$ cat src/rtl/pipeline_ctrl.sv
// pipeline_ctrl: hazard and stall controller for a five-stage in-order pipeline.
//
// This block resolves four things each cycle:
//   - memory-wait stalls, which freeze the whole front of the pipe while dmem is busy
//   - branch-redirect flushes
//   - load-use interlocks
//   - operand-forwarding selects for the ALU
//
// Stall and flush decisions are purely combinational. The only registered state is
// the FSM, the wait counter, the sticky timeout flag and the optional perf counters.
//
// Optional feature macro: PIPELINE_CTRL_PERF_EN
//   When defined, stall_count and flush_count are live wrapping counters.
//   When undefined, both are tied to zero and no counter flops exist.
module pipeline_ctrl #(
  parameter int MAX_WAIT = 255,
  parameter int CNT_W    = 32
) (
  input  logic             clock,
  input  logic             reset,
  input  logic [4:0]       d_rs,
  input  logic [4:0]       d_rt,
  input  logic [4:0]       e_rs,
  input  logic [4:0]       e_rt,
  input  logic [4:0]       e_wa,
  input  logic             e_rf_we,
  input  logic             e_is_load,
  input  logic [4:0]       m_rf_wa,
  input  logic             m_rf_we,
  input  logic [4:0]       w_rf_wa,
  input  logic             w_rf_we,
  input  logic             m_branch_taken,
  input  logic             m_dmem_req,
  input  logic             dmem_ready,
  output logic             f_stall,
  output logic             d_stall,
  output logic             e_stall,
  output logic             m_stall,
  output logic             d_flush,
  output logic             e_flush,
  output logic             w_flush,
  output logic [1:0]       e_fwd_a,
  output logic [1:0]       e_fwd_b,
  output logic             mem_timeout,
  output logic [CNT_W-1:0] stall_count,
  output logic [CNT_W-1:0] flush_count
);

  localparam int WAIT_W = (MAX_WAIT < 2) ? 1 : $clog2(MAX_WAIT + 1);

  typedef enum logic {
    RUN      = 1'b0,
    MEM_WAIT = 1'b1
  } state_t;

  state_t            state;
  state_t            state_nxt;
  logic [WAIT_W-1:0] wait_cnt;
  logic [WAIT_W-1:0] wait_cnt_nxt;
  logic              timeout_set;
  logic              mem_hold;
  logic              mem_wait;
  logic              load_use;

  // Raw (reset-ungated) control decisions. These feed the perf counters, which are
  // held in reset anyway, so reset never reaches a flop data path.
  logic f_stall_raw;
  logic d_stall_raw;
  logic e_stall_raw;
  logic m_stall_raw;
  logic d_flush_raw;
  logic e_flush_raw;
  logic w_flush_raw;

  // Forwarding select for one ALU operand.
  // The memory stage is younger than writeback, so its result wins.
  // Register 0 is hard-wired to zero and therefore never forwards.
  function automatic logic [1:0] fwd_sel(
    input logic [4:0] src,
    input logic       m_we,
    input logic [4:0] m_wa,
    input logic       w_we,
    input logic [4:0] w_wa
  );
    logic [1:0] sel;
    sel = 2'b00;
    if (m_we && (m_wa != 5'd0) && (m_wa == src)) begin
      sel = 2'b10;
    end else if (w_we && (w_wa != 5'd0) && (w_wa == src)) begin
      sel = 2'b01;
    end
    return sel;
  endfunction

  assign mem_wait = m_dmem_req & ~dmem_ready;

  assign load_use = e_rf_we & e_is_load & (e_wa != 5'd0) &
                    ((e_wa == d_rs) | (e_wa == d_rt));

  // FSM state and wait counter; an asynchronous reset aborts any wait in progress.
  always_ff @(posedge clock or negedge reset) begin
    if (!reset) begin
      state    <= RUN;
      wait_cnt <= '0;
    end else begin
      state    <= state_nxt;
      wait_cnt <= wait_cnt_nxt;
    end
  end

  // Sticky timeout flag; only reset clears it.
  always_ff @(posedge clock or negedge reset) begin
    if (!reset) begin
      mem_timeout <= 1'b0;
    end else if (timeout_set) begin
      mem_timeout <= 1'b1;
    end
  end

  // Next-state and stall/flush decode.
  // Priority is memory wait, then branch flush, then load-use stall. Once a wait
  // ends (ready or timeout), branch and load-use are evaluated normally in that
  // same cycle.
  always_comb begin
    state_nxt    = state;
    wait_cnt_nxt = wait_cnt;
    timeout_set  = 1'b0;
    mem_hold     = 1'b0;
    f_stall_raw  = 1'b0;
    d_stall_raw  = 1'b0;
    e_stall_raw  = 1'b0;
    m_stall_raw  = 1'b0;
    d_flush_raw  = 1'b0;
    e_flush_raw  = 1'b0;
    w_flush_raw  = 1'b0;

    case (state)
      RUN: begin
        if (mem_wait) begin
          mem_hold     = 1'b1;
          state_nxt    = MEM_WAIT;
          wait_cnt_nxt = WAIT_W'(1);
        end
      end
      MEM_WAIT: begin
        if (dmem_ready) begin
          state_nxt    = RUN;
          wait_cnt_nxt = '0;
        end else if (wait_cnt >= WAIT_W'(MAX_WAIT)) begin
          timeout_set  = 1'b1;
          state_nxt    = RUN;
          wait_cnt_nxt = '0;
        end else begin
          mem_hold     = 1'b1;
          wait_cnt_nxt = wait_cnt + WAIT_W'(1);
        end
      end
      default: begin
        state_nxt    = RUN;
        wait_cnt_nxt = '0;
      end
    endcase

    if (mem_hold) begin
      // Writeback receives a bubble while memory is held, so a held load is not
      // retired more than once.
      f_stall_raw = 1'b1;
      d_stall_raw = 1'b1;
      e_stall_raw = 1'b1;
      m_stall_raw = 1'b1;
      w_flush_raw = 1'b1;
    end else if (m_branch_taken) begin
      d_flush_raw = 1'b1;
      e_flush_raw = 1'b1;
    end else if (load_use) begin
      f_stall_raw = 1'b1;
      d_stall_raw = 1'b1;
      e_flush_raw = 1'b1;
    end
  end

  // All control outputs are forced low while reset is asserted, independent of the clock.
  assign f_stall = f_stall_raw & reset;
  assign d_stall = d_stall_raw & reset;
  assign e_stall = e_stall_raw & reset;
  assign m_stall = m_stall_raw & reset;
  assign d_flush = d_flush_raw & reset;
  assign e_flush = e_flush_raw & reset;
  assign w_flush = w_flush_raw & reset;

  assign e_fwd_a = reset ? fwd_sel(e_rs, m_rf_we, m_rf_wa, w_rf_we, w_rf_wa) : 2'b00;
  assign e_fwd_b = reset ? fwd_sel(e_rt, m_rf_we, m_rf_wa, w_rf_we, w_rf_wa) : 2'b00;

`ifdef PIPELINE_CTRL_PERF_EN
  logic [CNT_W-1:0] stall_cnt_q;
  logic [CNT_W-1:0] flush_cnt_q;

  // Performance counters; both wrap naturally modulo 2^CNT_W.
  always_ff @(posedge clock or negedge reset) begin
    if (!reset) begin
      stall_cnt_q <= '0;
      flush_cnt_q <= '0;
    end else begin
      if (f_stall_raw) begin
        stall_cnt_q <= stall_cnt_q + CNT_W'(1);
      end
      if (d_flush_raw | e_flush_raw) begin
        flush_cnt_q <= flush_cnt_q + CNT_W'(1);
      end
    end
  end

  assign stall_count = stall_cnt_q;
  assign flush_count = flush_cnt_q;
`else
  assign stall_count = '0;
  assign flush_count = '0;
`endif

endmodule
$ cat config.mk
export PLATFORM = asap7
export DESIGN_NAME = pipeline_ctrl
export DESIGN_NICKNAME = d
export VERILOG_FILES = /design/src/rtl/pipeline_ctrl.sv
export SDC_FILE = /design/constraint.sdc
export NUM_CORES = 1
export LEC_CHECK = 0
export BUFFER_PORTS_ARGS = -buffer_cell BUFx4_ASAP7_75t_R
export CAP_MARGIN = 20
export CORE_ASPECT_RATIO = 1.25
export CORE_MARGIN = 1
export CORE_UTILIZATION = 35
export CORNER = BC
export CTS_BUF_LIST = BUFx8_ASAP7_75t_R BUFx16f_ASAP7_75t_R
export DETAILED_ROUTE_END_ITERATION = 10
export PLACE_DENSITY = 0.71
export SYNTH_ARGS = -nofsm -noshare
export SYNTH_HDL_FRONTEND = slang
export SYNTH_SLANG_ARGS = --single-unit
$ cat constraint.sdc
# times in ps, capacitances in fF
create_clock -name clock -period 290 [get_ports clock]
set_input_delay 58 -clock clock [delete_from_list [all_inputs] [get_ports clock]]
set_output_delay 58 -clock clock [all_outputs]
set_load 10 [all_outputs]
==> results of run 1 <==
==> power groups by stage <==
stage                     logic (W)  registers [W]  clock network, W
final                      0.000157      0.0000431         0.0000820
after global routing       0.000161      0.0000434         0.0000848
after CTS                  0.000155      0.0000431         0.0000827
after detailed placement   0.000155      0.0000435                 0
after global placement     0.000155      0.0000436                 0
after floorplan            0.000141      0.0000427                 0
==> cells by family after synthesis <==
logic type	Yosys count
other cells	2
buf+inv	76
simple gates	42
flops	10
xor+xnor	31
compound gates	13
==> metal layers <==
layer  GRT usage [%]  routed length [um]  up-vias  share of wire [%]
M1                 -                   -      565                  -
M2              8.34                 107      678                 26
M3              10.8                 189      142                 45
M4              5.72                  82       60                 20
M5              3.47                  38        0                9.1
M6                 0                   0        0                  0
M7                 0                   0        -                  0
==> layout by cell type, fill, tap and decap left out, types with 4 or more instances in the layout <==
master and instances:
BUFx4 53, DFFASRHQNx1 10, AND2x2 4, XNOR2x2 25, AND3x1 7, OR5x1 6, AND5x1 4, INVx1 7
TIELOx1 64, XOR2x2 6, TIEHIx1 10, OA21x2 5, NAND2x1 6, BUFx8 4
==> worst max-delay path, stage by stage, from the launching register on <==
cell and delay [ps]:
DFFASRHQNx1 47, OR3x1 26, OR5x1 40, OAI21x1 20, INVx3 8, AND2x4 15, AO21x2 21, BUFx6f 17
==> how the worst min path moves through the flow <==
stage | to | slack, ps | cells after the start
floorplan | mem_timeout$_DFFE_PN0P_ | 36 | 1
global placement | mem_timeout$_DFFE_PN0P_ | 37 | 1
detailed placement | mem_timeout$_DFFE_PN0P_ | 38 | 1
CTS | wait_cnt[2]$_DFFE_PN0P_ | 30 | 1
global route | wait_cnt[1]$_DFFE_PN0P_ | 30 | 1
finish | wait_cnt[0]$_DFFE_PN0P_ | 29 | 1
==> cell usage after synthesis, drive strengths merged <==
master / count
OR3: 4
DFFASRHQN: 10
INV: 8
BUF: 68
OA21: 5
NAND2: 6
OAI21: 3
XOR2: 6
TIEHI: 1
AND3: 7
NOR2: 2
OR2: 2
AOI21: 1
AO21: 3
AND4: 3
OR4: 2
AND2: 5
OA211: 1
AND5: 4
TIELO: 1
OR5: 6
NOR3: 1
XNOR2: 25
==> flip-flops by register name (all words and copies together) (netlist names) <==
| register | cells |
|---|---|
| state | 1 |
| mem_timeout | 1 |
| wait_cnt | 8 |
==> final cells by class <==
class | instances | share of cell area [%]
inverters | 8 | 1.44
tie cells | 74 | 12.3
repair buffers | 57 | 22.3
flip-flops and latches | 10 | 14.4
well taps | 60 | 6.65
clock buffers | 4 | 2.66
multi-input cells | 86 | 40.2
==> through the flow <==
step	power (W)	utilization [%]	worst slack, ps	cells
final	0.000282	48.5	4.16	299
after global routing	0.000289	48.5	-3.03	299
after CTS	0.000281	48.2	0.0372	298
after detailed placement	0.000199	46.9	34.8	294
after global placement	0.000199	46.9	36.8	294
after floorplan	0.000184	-	12.3	246
==> repair_timing <==
item	4_1_cts	5_1_grt
setup endpoints to repair	0	2
resized for setup	0	4
hold endpoints to repair	0	0
setup buffers	0	1
==> impl_metrics.env, run 1 <==
export IMPL_final_area_sq_um=26.3
export IMPL_p_seq_share_pct=15.3
export IMPL_yosys_top_cells_area="BUFx2, XNOR2x2, DFFASRHQNx1"
export IMPL_yosys_area_share_simple_pct=21.4
export IMPL_wl_per_cell_um=1.40
export IMPL_cts_tree="built"
export IMPL_grtUsageTotal_pct=5.68
export IMPL_start_util_pct=36.5
export IMPL_synth_warnings=1
export IMPL_grt_max_degree=17
export IMPL_r2r_cells=4
export IMPL_swShare_pct=44.8
export IMPL_drcViolationCount=0
export IMPL_seq_area_frac_synth_pct=19.1
export IMPL_synth_comb_area_leader="buffers and inverters"
export IMPL_syn_avg_cell_area_sq_um=0.114
export IMPL_finClkSkew_ps=0.676
export IMPL_insertion_delay_ps=32
export IMPL_cts_sinks=10
export IMPL_dr_pass1_iters=2
export IMPL_worst_endpoint_arrival_ps=228
export IMPL_synth_cells=174
export IMPL_multi_input_area_sq_um=10.6
export IMPL_hold_viol_final=0
export IMPL_cp_max_fo=4
export IMPL_yosys_area_top_type_share_pct=25.0
export IMPL_synth_seq_cells=10
export IMPL_drt_iter0_drc=11
export IMPL_std_cell_rows=30
export IMPL_drive_above_1_share_pct=45.2
export IMPL_fillers=297
export IMPL_grt_ovfl_total=0
export IMPL_wl_um=418
export IMPL_pwr_density_cell_mw_per_mm2=10700
export IMPL_die_height_um=10.4
export IMPL_synth_xor_area_share_pct=25.1
export IMPL_die_area_sq_um=90.8
export IMPL_coreArea_sq_um=54.2
export IMPL_critPathKind="flop to output port"
export IMPL_max_slew_margin_pct=86.5
export IMPL_ir_worst_vdd_mv=1.87
export IMPL_crit_start="wait_cnt[5]$_DFFE_PN0P_"
export IMPL_die_width_um=8.73
export IMPL_num_vias=1445
export IMPL_cts_hold_buf=0
export IMPL_rsz0062_at_grt="yes"
export IMPL_worstSetupStartpointType="flop"
export IMPL_fin_crit_sh_pct=98.6
export IMPL_critPathCapture="f_stall"
export IMPL_synth_compound_area_share_pct=6.92
export IMPL_ant_nets=0
export IMPL_cts_htree_levels=1
export IMPL_clockBufferDepth=2
export IMPL_antenna_cells=0
export IMPL_critPathRequiredTime_ps=232
export IMPL_crit_reg2reg_launch="state$_DFF_PN0_"
export IMPL_setup_violations_final=0
export IMPL_syn_area_sq_um=19.8
export IMPL_endpoint_kind="output port"
export IMPL_finalCriticalPeriod_ps=286
export IMPL_r2r_setup_slack_ps=107
export IMPL_tightest_slew_ps=43.3
export IMPL_seqCellArea_sq_um=3.79
export IMPL_hold_class="input pin to asynchronous set/reset pin"
export IMPL_first_global_vias=1540
export IMPL_status="finished clean"
export IMPL_whs_ps=29.1
export IMPL_synthAdderAreaFrac_pct=0
export IMPL_tns_ps=0
export IMPL_drv_slew=0
export IMPL_clkPwrFrac_pct=29.1
export IMPL_port_buffers=55
export IMPL_root_buffer="BUFx8"
export IMPL_fin_nets=284
export IMPL_area_growth_syn_to_layout_pct=32.9
export IMPL_max_freq_ghz=3.50
export IMPL_total_leakage_power_nw=15.4
export IMPL_r2r_end="wait_cnt[5]$_DFFE_PN0P_"
export IMPL_synth_cell_type_count=28
export IMPL_p_switching_w=0.000126
export IMPL_yosys_area_top_type="BUFx2"
export IMPL_combPwrFrac_pct=55.6
export IMPL_place_gp_congestion=0.526
export IMPL_p_int_w=0.000155
export IMPL_design_portCount=120
export IMPL_viasPerCell=4.83
export IMPL_clkSlewWorstSetupHoldPaths_ps=8
export IMPL_hpwl_um=382
export IMPL_cts_inserted_buffers=3
export IMPL_grt_pass1_wl_um=665
export IMPL_drv_cap=0
export IMPL_place_area_sq_um=25.4
No activity file was read; power rests on OpenSTA's default activity.
==> inputs of run 2 (changes only) <==
==> config.mk (replaced) <==
export PLATFORM = asap7
export DESIGN_NAME = pipeline_ctrl
export DESIGN_NICKNAME = d
export VERILOG_FILES = /design/src/rtl/pipeline_ctrl.sv
export SDC_FILE = /design/constraint.sdc
export NUM_CORES = 1
export LEC_CHECK = 0
export ABC_AREA = 1
export BUFFER_PORTS_ARGS = -buffer_cell BUFx4_ASAP7_75t_R
export CAP_MARGIN = 20
export CORE_ASPECT_RATIO = 1.25
export CORE_MARGIN = 1
export CORE_UTILIZATION = 35
export CORNER = BC
export CTS_BUF_LIST = BUFx16f_ASAP7_75t_R
export DETAILED_ROUTE_END_ITERATION = 10
export PLACE_DENSITY = 0.69
export SYNTH_ARGS = -nofsm -noshare
export SYNTH_HDL_FRONTEND = slang
export SYNTH_SLANG_ARGS = --single-unit
==> impl_metrics.env, run 2 <==
export IMPL_max_slew_margin_pct=86.9
export IMPL_area_growth_syn_to_layout_pct=30.4
export IMPL_final_common_cell="TIELOx1"
export IMPL_cts_inserted_buffers=3
export IMPL_synth_seq_cells=10
export IMPL_wl_um=406
export IMPL_grt_max_degree=18
export IMPL_drv_cap=0
export IMPL_critPathRequiredTime_ps=232
export IMPL_insertion_delay_ps=27
export IMPL_yosys_top_cells_area="BUFx2, XNOR2x2, DFFASRHQNx1"
export IMPL_synth_warnings=1
export IMPL_final_cell_mix="TIELOx1, BUFx4, XNOR2x2, NOR2x1, NAND2x1"
export IMPL_die_width_um=9.10
export IMPL_grt_ovfl_total=0
export IMPL_num_vias=1481
export IMPL_largest_register_ffs=8
export IMPL_coreArea_sq_um=60.7
export IMPL_p_int_w=0.000200
export IMPL_synth_cell_type_count=27
export IMPL_reg_top3="wait_cnt x8, mem_timeout x1, state x1"
export IMPL_cts_tree="built"
export IMPL_cts_htree_levels=1
export IMPL_p_seq_share_pct=14.1
export IMPL_cp_max_fo=4
export IMPL_wl_m4_um=67
export IMPL_design_portCount=120
export IMPL_cts_hold_buf=0
export IMPL_root_buffer="BUFx16f"
export IMPL_die_height_um=10.9
export IMPL_fin_crit_sh_pct=87.6
export IMPL_swShare_pct=42.9
export IMPL_worst_endpoint_arrival_ps=196
export IMPL_tns_ps=0
export IMPL_yosys_area_top_type_share_pct=22.5
export IMPL_r2r_cells=6
export IMPL_hold_viol_final=0
export IMPL_clkSlewWorstSetupHoldPaths_ps=6
export IMPL_synth_ff_type="DFFASRHQNx1"
export IMPL_p_switching_w=0.000150
export IMPL_finClkSkew_ps=0.876
export IMPL_critPathKind="flop to output port"
export IMPL_total_leakage_power_nw=16.7
export IMPL_tightest_slew_ps=41.9
export IMPL_r2r_end="wait_cnt[6]$_DFFE_PN0P_"
export IMPL_place_area_sq_um=27.7
export IMPL_syn_area_sq_um=22.0
export IMPL_dr_pass1_iters=3
export IMPL_seq_area_frac_synth_pct=17.2
export IMPL_port_buffers=55
export IMPL_wl_m3_um=189
export IMPL_combPwrFrac_pct=50.9
export IMPL_synthTopCellsByCount="BUFx2, XNOR2x2, NOR2x1"
export IMPL_drive_above_1_share_pct=43.6
export IMPL_drt_iter0_drc=7
export IMPL_worstSetupStartpointType="flop"
export IMPL_critPathCapture="w_flush"
export IMPL_ys_async_sr_fraction_pct=100
export IMPL_syn_avg_cell_area_sq_um=0.112
export IMPL_grt_pass1_wl_um=666
export IMPL_start_util_pct=36.3
export IMPL_hpwl_um=392
export IMPL_top_register="wait_cnt"
export IMPL_clockBufferDepth=2
export IMPL_finalCriticalPeriod_ps=254
export IMPL_endpoint_kind="output port"
export IMPL_final_area_sq_um=28.7
export IMPL_rsz0062_at_grt="no"
export IMPL_fin_nets=304
export IMPL_max_freq_ghz=3.94
export IMPL_ant_nets=0
export IMPL_antenna_cells=0
export IMPL_wl_per_cell_um=1.26
export IMPL_pwr_density_cell_mw_per_mm2=12200
export IMPL_status="finished clean"
export IMPL_cts_resized=0
export IMPL_post_cts_setup_buffers=0
export IMPL_first_global_vias=1639
export IMPL_hold_class="input pin to asynchronous set/reset pin"
export IMPL_setup_violations_final=0
export IMPL_ir_worst_vdd_mv=2.56
export IMPL_m2_length_um=108
export IMPL_synth_cells=196
export IMPL_viasPerCell=4.59
export IMPL_cts_sinks=10
export IMPL_synth_most_common_cell="BUFx2"
export IMPL_clkPwrFrac_pct=35.0
export IMPL_drv_slew=0
export IMPL_r2r_setup_slack_ps=123
export IMPL_place_gp_congestion=0.513
export IMPL_crit_start="wait_cnt[5]$_DFFE_PN0P_"
export IMPL_die_area_sq_um=98.9
export IMPL_drcViolationCount=0
export IMPL_yosys_area_top_type="BUFx2"
export IMPL_grtUsageTotal_pct=5.27
export IMPL_crit_reg2reg_launch="wait_cnt[5]$_DFFE_PN0P_"
export IMPL_std_cell_rows=32
run 2: cell types whose count changed in the layout (fill, tap and decap cells not counted), moves of 5 or more:
| cell | previous run | this run |
|---|---|---|
| NOR2x1 | 2 | 12 |
| OR5x1 | 6 | 0 |
| NAND2x1 | 6 | 11 |
| NAND3x1 | 0 | 5 |
run 2: how the worst min path moves through the flow:
stage	startpoint	end	slack, ps	cells after the start
floorplan	wait_cnt[3]$_DFFE_PN0P_	wait_cnt[3]$_DFFE_PN0P_	38	1
global placement	wait_cnt[3]$_DFFE_PN0P_	wait_cnt[3]$_DFFE_PN0P_	39	1
detailed placement	wait_cnt[3]$_DFFE_PN0P_	wait_cnt[3]$_DFFE_PN0P_	40	1
global route	reset	wait_cnt[0]$_DFFE_PN0P_	35	1
finish	reset	wait_cnt[0]$_DFFE_PN0P_	35	1
CTS	reset	wait_cnt[0]$_DFFE_PN0P_	36	1
run 2: final cells by class:
class                           count  area, sq um
Inverter                           11        0.539
Multi-Input combinational cell    105         12.7
Clock inverter                      1       0.0583
Timing Repair Buffer               55         5.61
Clock buffer                        3        0.962
Tap cell                           64         1.87
Fill cell                         365         31.9
Tie cell                           74         3.24
Sequential cell                    10         3.79
run 2: cell families (layout without fill, tap and decap cells):
logic type | count (synthesis) | count (layout) | share of synthesized area (%)
buf+inv | 79 | 70 | 24.9
simple gates | 60 | 60 | 28.1
xor+xnor | 30 | 30 | 21.8
compound gates | 15 | 15 | 7.54
flops | 10 | 10 | 17.2
other cells | 2 | 74 | 0.397
run 2: critical path: stages (launching register included):
cell	delay, ps
DFFASRHQNx1	54
NOR2x2	18
NAND2x2	14
OAI21x1	17
NAND2x2	13
NAND2x1	11
INVx1	13
BUFx4	27
run 2: power by group through the flow:
| stage | logic [W] | registers, W | clock network, W |
|---|---|---|---|
| after floorplan | 0.000163 | 0.0000493 | 0 |
| after global placement | 0.000177 | 0.0000498 | 0 |
| after detailed placement | 0.000178 | 0.0000498 | 0 |
| after CTS | 0.000178 | 0.0000494 | 0.000124 |
| after global routing | 0.000184 | 0.0000497 | 0.000126 |
| final | 0.000178 | 0.0000494 | 0.000122 |
run 2: per-stage QoR:
step | utilization [%] | power (W) | hold WS [ps] | std cells | setup WS (ps)
floorplan | - | 0.000212 | 38.5 | 268 | 39.0
finish | 47.4 | 0.000350 | 35.2 | 323 | 35.9
global route | 47.4 | 0.000359 | 34.6 | 323 | 28.0
global placement | 45.7 | 0.000227 | 39.4 | 319 | 47.3
CTS | 47.4 | 0.000351 | 35.8 | 323 | 34.8
detailed placement | 45.7 | 0.000228 | 40.0 | 319 | 46.9
run 2: metal layers:
layer | vias up | track usage (%) | share of wire [%]
M7 | - | 0 | 0
M6 | 0 | 0 | 0
M5 | 0 | 3.05 | 9.9
M4 | 72 | 4.58 | 17
M3 | 129 | 10.3 | 47
M2 | 682 | 8.07 | 27
M1 | 598 | - | -
==> inputs of run 3 (changes only) <==
--- a/config.mk
+++ b/config.mk
@@ -8,7 +8,7 @@
 export ABC_AREA = 1
 export BUFFER_PORTS_ARGS = -buffer_cell BUFx4_ASAP7_75t_R
 export CAP_MARGIN = 20
-export CORE_ASPECT_RATIO = 1.25
+export CORE_ASPECT_RATIO = 0.8
 export CORE_MARGIN = 1
 export CORE_UTILIZATION = 35
 export CORNER = BC
==> impl_metrics.env, run 3 (synthesis results as in run 2) <==
export IMPL_status="finished clean"
export IMPL_drv_cap=0
export IMPL_critPathRequiredTime_ps=232
export IMPL_combPwrFrac_pct=51.0
export IMPL_antenna_cells=0
export IMPL_clkSlewWorstSetupHoldPaths_ps=6
export IMPL_first_global_vias=1644
export IMPL_hold_class="input pin to asynchronous set/reset pin"
export IMPL_cts_htree_levels=1
export IMPL_die_width_um=10.9
export IMPL_root_buffer="BUFx16f"
export IMPL_rsz0062_at_grt="no"
export IMPL_design_portCount=120
export IMPL_reg_top3="wait_cnt x8, mem_timeout x1, state x1"
export IMPL_coreArea_sq_um=59.4
export IMPL_drv_slew=0
export IMPL_dpl_cell_count=305
export IMPL_pwr_density_cell_mw_per_mm2=12400
export IMPL_endpoint_kind="output port"
export IMPL_drcViolationCount=0
export IMPL_p_seq_share_pct=14.1
export IMPL_wl_per_cell_um=1.37
export IMPL_cp_max_fo=4
export IMPL_r2r_setup_slack_ps=121
export IMPL_fin_cells=309
export IMPL_cts_tree="built"
export IMPL_post_cts_setup_buffers=0
export IMPL_wl_um=423
export IMPL_cts_sinks=10
export IMPL_grt_pass1_wl_um=684
export IMPL_ant_nets=0
export IMPL_port_buffers=55
export IMPL_p_int_w=0.000200
export IMPL_viasPerCell=4.90
export IMPL_tns_ps=0
export IMPL_worstSetupStartpointType="flop"
export IMPL_finalCriticalPeriod_ps=256
export IMPL_dr_pass1_iters=2
export IMPL_start_util_pct=37.1
export IMPL_fin_nets=304
export IMPL_grtUsageTotal_pct=5.34
export IMPL_ir_worst_vdd_mv=3.55
export IMPL_final_cell_mix="TIELOx1, BUFx4, XNOR2x2, NOR2x1, NAND2x1"
export IMPL_total_leakage_power_nw=16.7
export IMPL_finClkSkew_ps=1.12
export IMPL_grt_ovfl_total=0
export IMPL_tightest_slew_ps=43.3
export IMPL_worst_endpoint_arrival_ps=198
export IMPL_swShare_pct=42.9
export IMPL_cts_hold_buf=0
export IMPL_hpwl_um=410
export IMPL_drive_above_1_share_pct=43.6
export IMPL_cts_inserted_buffers=3
export IMPL_max_slew_margin_pct=86.5
export IMPL_die_height_um=9.10
export IMPL_place_gp_congestion=0.510
export IMPL_top_register="wait_cnt"
export IMPL_clockBufferDepth=2
export IMPL_fin_crit_sh_pct=88.4
export IMPL_num_vias=1514
export IMPL_drt_iter0_drc=18
export IMPL_grt_max_degree=18
export IMPL_max_freq_ghz=3.90
export IMPL_final_common_cell="TIELOx1"
export IMPL_die_area_sq_um=98.9
export IMPL_std_cell_rows=25
export IMPL_crit_reg2reg_launch="wait_cnt[5]$_DFFE_PN0P_"
export IMPL_hold_viol_final=0
export IMPL_insertion_delay_ps=27
export IMPL_setup_violations_final=0
export IMPL_final_util_pct=47.7
export IMPL_area_growth_syn_to_layout_pct=28.5
export IMPL_r2r_cells=6
export IMPL_cts_resized=0
export IMPL_critPathKind="flop to output port"
export IMPL_largest_register_ffs=8
export IMPL_p_switching_w=0.000150
export IMPL_clkPwrFrac_pct=34.9
export IMPL_r2r_end="wait_cnt[6]$_DFFE_PN0P_"
-- run 3: cell type report --
| type | count | area, sq um |
|---|---|---|
| Sequential cell | 10 | 3.79 |
| Inverter | 11 | 0.539 |
| Multi-Input combinational cell | 105 | 12.7 |
| Clock inverter | 1 | 0.0583 |
| Timing Repair Buffer | 55 | 5.61 |
| Tap cell | 50 | 1.46 |
| Fill cell | 341 | 31.1 |
| Tie cell | 74 | 3.24 |
| Clock buffer | 3 | 0.962 |
-- run 3: power by group through the flow --
stage	logic (W)	registers (W)	clock network [W]
5_1_grt	0.000183	0.0000498	0.000126
3_5_place_dp	0.000178	0.0000499	0
2_1_floorplan	0.000163	0.0000493	0
4_1_cts	0.000178	0.0000496	0.000124
3_3_place_gp	0.000178	0.0000498	0
6_report	0.000178	0.0000495	0.000122
-- run 3: worst max path at each step --
stage | start | depth (start not counted) | slack (ps) | to
after floorplan | wait_cnt[5]$_DFFE_PN0P_ | 7 | 39 | m_stall
after global placement | dmem_ready | 8 | 49 | e_stall
after detailed placement | dmem_ready | 8 | 48 | w_flush
after CTS | wait_cnt[5]$_DFFE_PN0P_ | 7 | 33 | w_flush
after global routing | wait_cnt[5]$_DFFE_PN0P_ | 7 | 27 | m_stall
final | wait_cnt[5]$_DFFE_PN0P_ | 7 | 34 | w_flush
-- run 3: per-stage QoR --
step                total power, W  setup slack, ps  hold WS [ps]  instance area [sq um]
floorplan                 0.000212             39.0          38.5                   25.2
global placement          0.000227             48.8          39.6                   27.3
detailed placement        0.000228             48.3          40.0                   27.3
finish                    0.000350             33.5          36.0                   28.3
global route              0.000359             27.0          36.2                   28.3
CTS                       0.000352             33.2          36.2                   28.3
-- run 3: critical path, stage by stage, from the launching register on --
cell and delay [ps]:
DFFASRHQNx1 55, NOR2x2 18, NAND2x2 14, OAI21x1 17
NAND2x2 13, NAND2x1 11, INVx1 13, BUFx4 27
-- run 3: layer usage --
metal	routed length (um)	up-vias	global-route usage, %
M1	-	598	-
M2	124	696	8.86
M3	167	151	9.49
M4	71	69	4.53
M5	59	0	3.71
M6	0	0	0
M7	0	-	0
